File: config.mk
export PLATFORM = asap7
export DESIGN_NAME = alu_issue_flat
export DESIGN_NICKNAME = d
export VERILOG_FILES = /design/src/rtl/alu_issue_pkg.sv /design/src/rtl/alu_issue_if.sv /design/src/rtl/alu_issue_imm.sv /design/src/rtl/alu_issue.sv /design/src/flat_wrapper.sv
export SDC_FILE = /design/constraint.sdc
export NUM_CORES = 1
export LEC_CHECK = 0
export ABC_AREA = 1
export BUFFER_PORTS_ARGS = -buffer_cell BUFx2_ASAP7_75t_R
export CORE_UTILIZATION = 40
export CORNER = TC
export DETAILED_ROUTE_END_ITERATION = 12
export GPL_ROUTABILITY_DRIVEN = 1
export PLACE_DENSITY = 0.66
export SLEW_MARGIN = 20
export SYNTH_ARGS = -nofsm -noshare
export SYNTH_HDL_FRONTEND = slang
export SYNTH_HIERARCHICAL = 1
export SYNTH_MINIMUM_KEEP_SIZE = 0
export SYNTH_SLANG_ARGS = --single-unit
File: constraint.sdc
# times in ps, capacitances in fF
create_clock -name CLK -period 400 [get_ports CLK]
set_input_delay 0 -clock CLK [delete_from_list [all_inputs] [get_ports CLK]]
set_output_delay 0 -clock CLK [all_outputs]
set_load 10 [all_outputs]
File: src/rtl/alu_issue_pkg.sv
// Shared RV32I decode constants and the ALU op encoding understood by the downstream ALU.
package alu_issue_pkg;

  localparam logic [6:0] OPC_OP     = 7'b0110011;
  localparam logic [6:0] OPC_OP_IMM = 7'b0010011;
  localparam logic [6:0] OPC_LUI    = 7'b0110111;
  localparam logic [6:0] OPC_AUIPC  = 7'b0010111;

  localparam logic [2:0] F3_ADD  = 3'd0;
  localparam logic [2:0] F3_SLL  = 3'd1;
  localparam logic [2:0] F3_SLT  = 3'd2;
  localparam logic [2:0] F3_SLTU = 3'd3;
  localparam logic [2:0] F3_XOR  = 3'd4;
  localparam logic [2:0] F3_SR   = 3'd5;
  localparam logic [2:0] F3_OR   = 3'd6;
  localparam logic [2:0] F3_AND  = 3'd7;

  localparam logic [6:0] F7_BASE = 7'h00;
  localparam logic [6:0] F7_ALT  = 7'h20;

  typedef enum logic [4:0] {
    ALU_ADD  = 5'd0,
    ALU_SUB  = 5'd1,
    ALU_SLL  = 5'd2,
    ALU_SLT  = 5'd3,
    ALU_SLTU = 5'd4,
    ALU_XOR  = 5'd5,
    ALU_SRL  = 5'd6,
    ALU_SRA  = 5'd7,
    ALU_OR   = 5'd8,
    ALU_AND  = 5'd9,
    ALU_EQ   = 5'd10
  } alu_op_e;

  typedef enum logic {
    ST_RUN,
    ST_STALL
  } state_e;

  function automatic logic is_shift(input alu_op_e op);
    return (op == ALU_SLL) || (op == ALU_SRL) || (op == ALU_SRA);
  endfunction

endpackage

File: src/rtl/alu_issue_if.sv
// Issue-slot to ALU operand channel: valid/ready plus the decoded op and operands.
interface alu_issue_if #(parameter int unsigned XLEN = 32);
  logic            out_valid;
  logic            out_ready;
  logic [4:0]      out_op;
  logic [XLEN-1:0] out_lhs;
  logic [XLEN-1:0] out_rhs;
  logic [4:0]      out_rd;
  logic            out_we;
  logic            out_illegal;

  modport master (
    output out_valid, out_op, out_lhs, out_rhs, out_rd, out_we, out_illegal,
    input  out_ready
  );

  modport slave (
    input  out_valid, out_op, out_lhs, out_rhs, out_rd, out_we, out_illegal,
    output out_ready
  );
endinterface

File: src/rtl/alu_issue_imm.sv
// Combinational I-type (sign-extended) and U-type immediate generator.
module alu_issue_imm (
  input  logic [31:12] inst,
  output logic [31:0]  imm_i,
  output logic [31:0]  imm_u
);
  assign imm_i = {{20{inst[31]}}, inst[31:20]};
  assign imm_u = {inst[31:12], 12'b0};
endmodule

File: src/rtl/alu_issue.sv
// Decode/issue stage ahead of the ALU: decodes OP/OP-IMM/LUI/AUIPC, blocks RAW hazards
// through a pending-write scoreboard and holds the result in a registered output slot.
module alu_issue
  import alu_issue_pkg::*;
#(
  parameter int unsigned XLEN = 32,
  parameter int unsigned NREG = 32
) (
  input  logic            CLK,
  input  logic            RST_X,
  input  logic            in_valid,
  output logic            in_ready,
  input  logic [31:0]     in_inst,
  input  logic [XLEN-1:0] in_pc,
  output logic [4:0]      rs1_addr,
  output logic [4:0]      rs2_addr,
  input  logic [XLEN-1:0] rs1_data,
  input  logic [XLEN-1:0] rs2_data,
  input  logic            wb_valid,
  input  logic [4:0]      wb_rd,
  input  logic            flush,
  alu_issue_if.master     out
);

  logic [6:0]      opcode, funct7;
  logic [2:0]      funct3;
  logic [4:0]      rd;
  logic [XLEN-1:0] imm_i, imm_u, rs1_val, rs2_val;
  logic [XLEN-1:0] lhs, rhs;
  alu_op_e         op;
  logic            illegal, we, uses_rs1, uses_rs2, hazard, accept;
  logic [NREG-1:0] pend_q, pend_d;
  state_e          state_q, state_d;

  logic            slot_valid, slot_we, slot_illegal;
  logic [4:0]      slot_op, slot_rd;
  logic [XLEN-1:0] slot_lhs, slot_rhs;

  assign opcode   = in_inst[6:0];
  assign rd       = in_inst[11:7];
  assign funct3   = in_inst[14:12];
  assign funct7   = in_inst[31:25];
  assign rs1_addr = in_inst[19:15];
  assign rs2_addr = in_inst[24:20];
  assign rs1_val  = (rs1_addr == '0) ? '0 : rs1_data;
  assign rs2_val  = (rs2_addr == '0) ? '0 : rs2_data;

  alu_issue_imm u_imm (
    .inst  (in_inst[31:12]),
    .imm_i (imm_i),
    .imm_u (imm_u)
  );

  always_comb begin
    op       = ALU_ADD;
    lhs      = '0;
    rhs      = '0;
    illegal  = 1'b0;
    uses_rs1 = 1'b0;
    uses_rs2 = 1'b0;
    case (opcode)
      OPC_OP: begin
        uses_rs1 = 1'b1;
        uses_rs2 = 1'b1;
        lhs      = rs1_val;
        rhs      = rs2_val;
        if (funct7 == F7_BASE) begin
          case (funct3)
            F3_ADD:  op = ALU_ADD;
            F3_SLL:  op = ALU_SLL;
            F3_SLT:  op = ALU_SLT;
            F3_SLTU: op = ALU_SLTU;
            F3_XOR:  op = ALU_XOR;
            F3_SR:   op = ALU_SRL;
            F3_OR:   op = ALU_OR;
            default: op = ALU_AND;
          endcase
        end else if (funct7 == F7_ALT && funct3 == F3_ADD) begin
          op = ALU_SUB;
        end else if (funct7 == F7_ALT && funct3 == F3_SR) begin
          op = ALU_SRA;
        end else begin
          illegal = 1'b1;
        end
      end
      OPC_OP_IMM: begin
        uses_rs1 = 1'b1;
        lhs      = rs1_val;
        rhs      = imm_i;
        case (funct3)
          F3_ADD:  op = ALU_ADD;
          F3_SLT:  op = ALU_SLT;
          F3_SLTU: op = ALU_SLTU;
          F3_XOR:  op = ALU_XOR;
          F3_OR:   op = ALU_OR;
          F3_AND:  op = ALU_AND;
          F3_SLL: begin
            op      = ALU_SLL;
            illegal = (funct7 != F7_BASE);
          end
          default: begin
            op      = in_inst[30] ? ALU_SRA : ALU_SRL;
            illegal = (funct7 != F7_BASE) && (funct7 != F7_ALT);
          end
        endcase
      end
      OPC_LUI: rhs = imm_u;
      OPC_AUIPC: begin
        lhs = in_pc;
        rhs = imm_u;
      end
      default: illegal = 1'b1;
    endcase
    if (illegal) begin
      op  = ALU_ADD;
      lhs = '0;
      rhs = '0;
    end
    // The ALU shifts by the full rhs, so the amount is trimmed here.
    if (is_shift(op))
      rhs = {{(XLEN-5){1'b0}}, rhs[4:0]};
  end

  assign we       = !illegal && (rd != '0);
  assign hazard   = in_valid && ((uses_rs1 && pend_q[rs1_addr]) || (uses_rs2 && pend_q[rs2_addr]));
  assign in_ready = (!slot_valid || out.out_ready) && !hazard && !flush;
  assign accept   = in_valid && in_ready;

  // Clear before set so a same-cycle retire of an older write cannot erase the new pending one.
  always_comb begin
    pend_d = pend_q;
    if (flush) begin
      pend_d = '0;
    end else begin
      if (wb_valid) pend_d[wb_rd] = 1'b0;
      if (accept && we) pend_d[rd] = 1'b1;
    end
    pend_d[0] = 1'b0;
  end

  always_comb begin
    state_d = state_q;
    if (flush) begin
      state_d = ST_RUN;
    end else begin
      case (state_q)
        ST_RUN:   if (hazard) state_d = ST_STALL;
        ST_STALL: if (!hazard) state_d = ST_RUN;
        default:  state_d = ST_RUN;
      endcase
    end
  end

  always_ff @(posedge CLK) begin
    if (!RST_X) begin
      state_q      <= ST_RUN;
      pend_q       <= '0;
      slot_valid   <= 1'b0;
      slot_op      <= '0;
      slot_lhs     <= '0;
      slot_rhs     <= '0;
      slot_rd      <= '0;
      slot_we      <= 1'b0;
      slot_illegal <= 1'b0;
    end else begin
      state_q <= state_d;
      pend_q  <= pend_d;
      if (flush) begin
        slot_valid <= 1'b0;
      end else if (accept) begin
        slot_valid   <= 1'b1;
        slot_op      <= op;
        slot_lhs     <= lhs;
        slot_rhs     <= rhs;
        slot_rd      <= rd;
        slot_we      <= we;
        slot_illegal <= illegal;
      end else if (out.out_ready) begin
        slot_valid <= 1'b0;
      end
    end
  end

  assign out.out_valid   = slot_valid;
  assign out.out_op      = slot_op;
  assign out.out_lhs     = slot_lhs;
  assign out.out_rhs     = slot_rhs;
  assign out.out_rd      = slot_rd;
  assign out.out_we      = slot_we;
  assign out.out_illegal = slot_illegal;

endmodule

File: src/flat_wrapper.sv
// flat-port wrapper written by rule: the top's interface ports become plain ports
module alu_issue_flat import alu_issue_pkg::*;
#(
  parameter int unsigned XLEN = 32,
  parameter int unsigned NREG = 32
)
  (CLK, RST_X, in_valid, in_ready, in_inst, in_pc, rs1_addr, rs2_addr, rs1_data, rs2_data, wb_valid, wb_rd, flush, out_out_valid, out_out_op, out_out_lhs, out_out_rhs, out_out_rd, out_out_we, out_out_illegal, out_out_ready);
  alu_issue_if #(.XLEN(XLEN)) out_i ();
  input  logic CLK;
  input  logic RST_X;
  input  logic in_valid;
  output logic in_ready;
  input  logic [31:0] in_inst;
  input  logic [XLEN-1:0] in_pc;
  output logic [4:0] rs1_addr;
  output logic [4:0] rs2_addr;
  input  logic [XLEN-1:0] rs1_data;
  input  logic [XLEN-1:0] rs2_data;
  input  logic wb_valid;
  input  logic [4:0] wb_rd;
  input  logic flush;
  output wire logic [$bits(out_i.out_valid)-1:0] out_out_valid;
  output wire logic [$bits(out_i.out_op)-1:0] out_out_op;
  output wire logic [$bits(out_i.out_lhs)-1:0] out_out_lhs;
  output wire logic [$bits(out_i.out_rhs)-1:0] out_out_rhs;
  output wire logic [$bits(out_i.out_rd)-1:0] out_out_rd;
  output wire logic [$bits(out_i.out_we)-1:0] out_out_we;
  output wire logic [$bits(out_i.out_illegal)-1:0] out_out_illegal;
  input wire logic [$bits(out_i.out_ready)-1:0] out_out_ready;
  assign out_out_valid = out_i.out_valid;
  assign out_out_op = out_i.out_op;
  assign out_out_lhs = out_i.out_lhs;
  assign out_out_rhs = out_i.out_rhs;
  assign out_out_rd = out_i.out_rd;
  assign out_out_we = out_i.out_we;
  assign out_out_illegal = out_i.out_illegal;
  assign out_i.out_ready = out_out_ready;
  alu_issue #(.XLEN(XLEN), .NREG(NREG)) u_core (.CLK(CLK), .RST_X(RST_X), .in_valid(in_valid), .in_ready(in_ready), .in_inst(in_inst), .in_pc(in_pc), .rs1_addr(rs1_addr), .rs2_addr(rs2_addr), .rs1_data(rs1_data), .rs2_data(rs2_data), .wb_valid(wb_valid), .wb_rd(wb_rd), .flush(flush), .out(out_i));
endmodule
==> reports/results.txt, run 1 <==
Final Worst Setup Slack: -96.1 ps
R2r worst-path depth: 11
Routability cong.: 0.585
Starting density of the core: 0.403
CP Launch Type: register
Full die area: 375 sq um
R2R setup slack: -96 ps
WHS Endpoint: u_core/out.out_rhs[13]
Main area contributors after synthesis: DFFHQNx1 26%, AOI21x1 13%, NAND3x1 12%, BUFx2 7.1%, NAND2x1 7.0%
Reg clk slew, reported paths: 39 ps
Yosys warnings: 34
Fin. max-slew vios: 45
Fin Hold WS: 1.44 ps
Remaining DRCs: 0
Compound-Gate Fraction of Synth Area: 0.276
HP Start: in_inst[13]
H-Tree Depth: 3
First-pass GRT wire length: 4800 um
Later-pin clock latency in the skew report: 71 ps
I/O pin total: 227
Maximum vdd drop: 0.00127 V
Total Routing Usage GR: 0.0986
Clock sink count: 107
Area leader, netlist: DFFHQNx1
Pin count of the biggest net entering global routing: 113
Slew headroom: -0.295
R2r endpoint: u_core/pend_q[23]
Critical path data required time: 469 ps
Place WS: 33.1 ps
Clock skew: 7.32 ps
Synth cell types: 30
Crit path arrival time: 565 ps
WL/cell: 2.05 um
P_leak: 136 nW
Fin crit share: 1.24
CTS tree: done
Crit Path Max Fanout: 112
Grt total ovfl: 0
Max Cap Viol: 0
1st-iter DRT viols: 290
N_diodes: 0
Final net count: 1522
Xor and xnor area share after synthesis: 0
Share of layout cells above drive strength 1: 0.368
Die height: 19.4 um
Slew @ Worst Pin: 414 ps
Critical path class: reg -> reg
Antenna-violating nets left: 0
Layout Utilization: 0.502
Drt via density: 6.81
Detailed Place HPWL: 2140 um
Via Count: 10300
Final Hold Viols: 0
Post-synth top area share: 0.258
Element type at the critical path end: register
Core Area: 300 sq um
Fmax: 2020 MHz
Register area share after synthesis: 0.258
Area Overhead vs Synth: 24.6%
Pwr Density: 4380 mW/mm^2
Syn avg cell area: 0.116 sq um
PostCTS Resize Cnt: 0
First-pass iteration count of the detailed router: 6
Async set-or-reset flop fraction in the synthesized netlist: 0
Hold WC Path Type: in -> reg
Adder-cell share of the synthesized area: 0
Routed WL: 3100 um
Most used DFF post-synth: DFFHQNx1
#FFs+latches synth: 107
Num rows: 64
CTS Buf Count: 9
RR Startpoint: u_core/pend_q[1]
Failing checks: slew limit, setup timing
Vias in the first global route: 9788
Largest family of logic cells by synthesized area: simple AND/OR/NAND/NOR gates
Hold-critical path depth: 5
Period minus WS final: 496 ps
Synthesized area: 121 sq um
Die width: 19.4 um
Post-synthesis simple-gate area fraction: 0.319
Clock Path Buffers: 2
Mapped Cells: 1044
Endpoints failing setup: 53
Synth cell count leaders: 130 x AOI21x1, 125 x INVx1, 118 x BUFx2, 107 x DFFHQNx1, 96 x NAND2x1
RSZ-0062 raised after global routing: no
Most frequent cell after synthesis: AOI21x1
Outcome: finished with violations
Fillers: 1526
Clock root cell: BUFx4
IO Port Bufs: 225
[registers in the layout, summed over array words and instances (netlist names)]
register                flops
u_core/pend_q              31
u_core/out.out_we           1
u_core/out.out_lhs         32
u_core/out.out_op           4
u_core/out.out_illegal      1
u_core/out.out_rhs         32
u_core/out.out_rd           5
u_core/out.out_valid        1
[per-layer routing]
layer / up-vias / wire, um / share of wire / track usage
M2: 5427 / 1200 / 0.39 / 0.230
M5: 0 / 118 / 0.038 / 0.0222
M4: 127 / 330 / 0.11 / 0.0252
M7: - / 0 / 0 / 0
M3: 663 / 1460 / 0.47 / 0.201
M1: 4114 / - / - / -
M6: 0 / 0 / 0 / 0
[through the flow]
step / TNS, ps / instances / power, mW / instance area (sq um)
after global placement: 0 / 1281 / 0.454 / 132
after floorplan: 0 / 1055 / 0.429 / 121
after CTS: 0 / 1514 / 0.660 / 150
after global routing: 0 / 1516 / 0.674 / 150
final: -2996 / 1516 / 0.659 / 150
after detailed placement: 0 / 1281 / 0.454 / 132
[what timing repair did]
item / in CTS / in global routing
setup endpoints to repair: 0 / 0
hold endpoints to repair: 101 / 2
hold buffers: 217 / 2
setup buffers: 0 / 0
[area by class of cell]
class / instances / area, sq um / share of cell area
Clock inverter: 6 / 1.30 / 0.00862
Tie cell: 13 / 0.569 / 0.00378
Clock buffer: 10 / 1.12 / 0.00746
Multi-Input combinational cell: 656 / 71.9 / 0.478
Sequential cell: 107 / 31.2 / 0.207
Timing Repair Buffer: 464 / 34.8 / 0.231
Tap cell: 128 / 3.73 / 0.0248
Inverter: 132 / 5.93 / 0.0394
[placed cells by master, fill, tap and decap left out, drive strengths merged]
cell,netlist,layout
CKINVDC,0,3
NOR2,74,74
AND2,13,13
OR4,1,1
AND3,65,65
INV,132,135
OA21,3,3
OR3,6,6
AOI22,9,9
AOI21,130,130
AO221,1,1
TIELO,2,13
DFFHQN,107,107
NOR3,6,6
BUF,147,474
OAI22,1,1
NAND2,98,98
AO21,69,69
NAND3,90,90
OR2,2,2
OAI21,31,31
AO32,57,57
[how the worst max path moves through the flow]
stage                            startpoint                endpoint  depth (start not counted)
after global routing       u_core/pend_q[1]  u_core/out.out_rhs[15]                         10
after global placement          in_inst[16]    u_core/out.out_rd[3]                         13
final                      u_core/pend_q[1]       u_core/pend_q[23]                         11
after detailed placement        in_inst[16]    u_core/out.out_rd[3]                         13
after floorplan           u_core/pend_q[11]       u_core/pend_q[12]                         12
after CTS                  u_core/pend_q[1]       u_core/pend_q[23]                         11
[worst max-delay path: stages (launching register included)]
cell and delay, ps:
DFFHQNx1 70, OR3x1 37, AOI21x1 15, NOR3x1 19
NAND2x1 15, NAND2x1 16, NAND2x2 19, NOR3x2 20
BUFx24 41, NAND3x1 72, AOI21x1 17, BUFx2 26
[where the power goes]
| group | total (mW) | switching (mW) | internal, mW |
|---|---|---|---|
| registers | 0.316 | 0.000424 | 0.315 |
| logic | 0.150 | 0.0930 | 0.0564 |
| clock network | 0.194 | 0.130 | 0.0639 |
[logic make-up after synthesis]
| family | count (synthesis) |
|---|---|
| and+or+nand+nor | 355 |
| AOI/OAI and AO/OA | 301 |
| buffers and inverters | 279 |
| DFF | 107 |
| other | 2 |
Power figures use the tool's default switching activity.
==> run 2, diff against run 1 <==
CORE_UTILIZATION = 41   (was 40)
PLACE_DENSITY = 0.67   (was 0.66)
REMOVE_ABC_BUFFERS = 1   (was not set)
==> reports/results.txt, run 2 (synthesis gave the netlist of run 1 again) <==
1st-iter DRT viols: 253
Remaining DRCs: 0
Reg clk slew, reported paths: 33 ps
Part of the power in combinational logic: 0.226
CP startpoint: u_core/pend_q[1]
First-pass GRT wire length: 4860 um
Die width: 19.2 um
Crit path arrival time: 457 ps
Maximum vdd drop: 0.00153 V
P_sw: 0.217 mW
Commonest non-fill, non-tap cells in the layout: 465 x BUFx2, 130 x AOI21x1, 124 x INVx1
Final Cell Area: 152 sq um
Later-pin clock latency in the skew report: 70 ps
Placement Cell Area: 133 sq um
Pin count of the biggest net entering global routing: 61
IO Port Bufs: 225
Routability cong.: 0.544
Pwr Density: 4360 mW/mm^2
Post-CTS setup buffer count: 0
Multi-input gate area: 71.9 sq um
Element type at the critical path end: register
Fmax: 2600 MHz
CTS tree: done
Clock root cell: BUFx4
RR Startpoint: u_core/pend_q[1]
Period minus WS final: 385 ps
Fin Hold WS: 1.41 ps
Routed WL: 3130 um
R2r worst-path depth: 12
Clock skew: 5.73 ps
Final Hold Viols: 0
First-pass iteration count of the detailed router: 4
R2r endpoint: u_core/out.out_lhs[23]
Antenna-violating nets left: 0
Drt via density: 6.82
Final net count: 1546
Slew headroom: 0.400
RSZ-0062 raised after global routing: no
Detailed Place HPWL: 2150 um
Internal: 0.448 mW
Critical path data required time: 472 ps
Via Count: 10500
Fin crit share: 0.963
Seq pwr share: 0.475
Num rows: 63
Share of layout cells above drive strength 1: 0.378
Clock sink count: 107
I/O pin total: 227
Vias in the first global route: 9994
Critical Path End: u_core/out.out_lhs[23]
Die height: 19.2 um
Total Routing Usage GR: 0.102
Outcome: finished, final reports clean
Clock Path Buffers: 2
H-Tree Depth: 3
Starting density of the core: 0.415
N_diodes: 0
Grt total ovfl: 0
Hold WC Path Type: in -> reg
WL/cell: 2.03 um
Clock power frac: 0.299
Switching share of power: 0.326
Max Cap Viol: 0
Full die area: 367 sq um
CP Launch Type: register
Sequential Area: 31.2 sq um
Slew @ Worst Pin: 192 ps
Commonest non-fill, non-tap cell in the layout: BUFx2
CTS Buf Count: 9
Critical path class: reg -> reg
Endpoints failing setup: 0
Fin. max-slew vios: 0
Crit Path Max Fanout: 58
Fillers: 1414
R2R setup slack: 15 ps
P_leak: 140 nW
Area Overhead vs Synth: 26.2%
Core Area: 291 sq um
==> run 2: cell types whose count changed in the layout (fill, tap and decap cells not counted), sizes merged <==
cell	before	now
BUF	474	498
CKINVDC	3	2
==> run 2: how the worst min path moves through the flow <==
| stage | from | to | slack [ps] | depth (start not counted) |
|---|---|---|---|---|
| final | RST_X | u_core/out.out_we | 1 | 4 |
| after global routing | in_inst[20] | u_core/out.out_rhs[0] | 0.1 | 5 |
| after CTS | in_inst[14] | u_core/out.out_rhs[14] | 0.1 | 5 |
| after detailed placement | out_out_ready | u_core/out.out_valid | 31 | 3 |
| after global placement | out_out_ready | u_core/out.out_valid | 31 | 3 |
| after floorplan | in_inst[15] | rs1_addr[0] | 0 | 0 |
==> run 2: per-layer routing <==
| metal | wire length [um] | GRT usage | vias to the layer above |
|---|---|---|---|
| M7 | 0 | 0 | - |
| M6 | 0 | 0 | 0 |
| M5 | 129 | 0.0289 | 0 |
| M4 | 301 | 0.0216 | 123 |
| M3 | 1570 | 0.222 | 725 |
| M2 | 1130 | 0.220 | 5475 |
| M1 | - | - | 4161 |
==> run 2: final cells by class <==
class                           count  area share
Clock buffer                       10     0.00889
Clock inverter                      5     0.00679
Inverter                          132      0.0389
Multi-Input combinational cell    656       0.471
Sequential cell                   107       0.205
Tap cell                          126      0.0241
Tie cell                           13     0.00373
Timing Repair Buffer              488       0.241
==> run 2: timing repair <==
action	4_1_cts	5_1_grt
endpoints found under the setup margin	0	4
endpoints found under the hold margin	101	0
hold buffers	240	0
gates resized for setup	0	1
==> run 2: per-stage QoR <==
step | setup WS, ps | total power, mW | utilization | TNS, ps | std cells
CTS | 24.9 | 0.666 | 0.523 | 0 | 1537
floorplan | -474 | 0.396 | - | -42243 | 908
finish | 14.9 | 0.665 | 0.524 | 0 | 1537
global route | 1.57 | 0.681 | 0.524 | 0 | 1537
global placement | 24.1 | 0.455 | 0.455 | 0 | 1282
detailed placement | 27.0 | 0.455 | 0.455 | 0 | 1282
==> run 2: power groups by stage <==
| stage | Sequential [mW] | Combinational (mW) | Clock [mW] |
|---|---|---|---|
| after CTS | 0.316 | 0.149 | 0.201 |
| final | 0.316 | 0.150 | 0.199 |
| after floorplan | 0.330 | 0.0659 | 0 |
| after detailed placement | 0.330 | 0.125 | 0 |
| after global routing | 0.316 | 0.156 | 0.210 |
| after global placement | 0.330 | 0.125 | 0 |
==> run 2: worst max-delay path, stage by stage, from the launching register on <==
cell and delay (ps):
DFFHQNx1 69, OR3x1 37, AOI21x1 15, NOR3x1 20, NAND2x1 15, NAND2x1 15, NAND2x2 18, NOR3x2 20
BUFx8 56, NAND3x1 42, BUFx2 27, AOI21x1 9, BUFx2 24
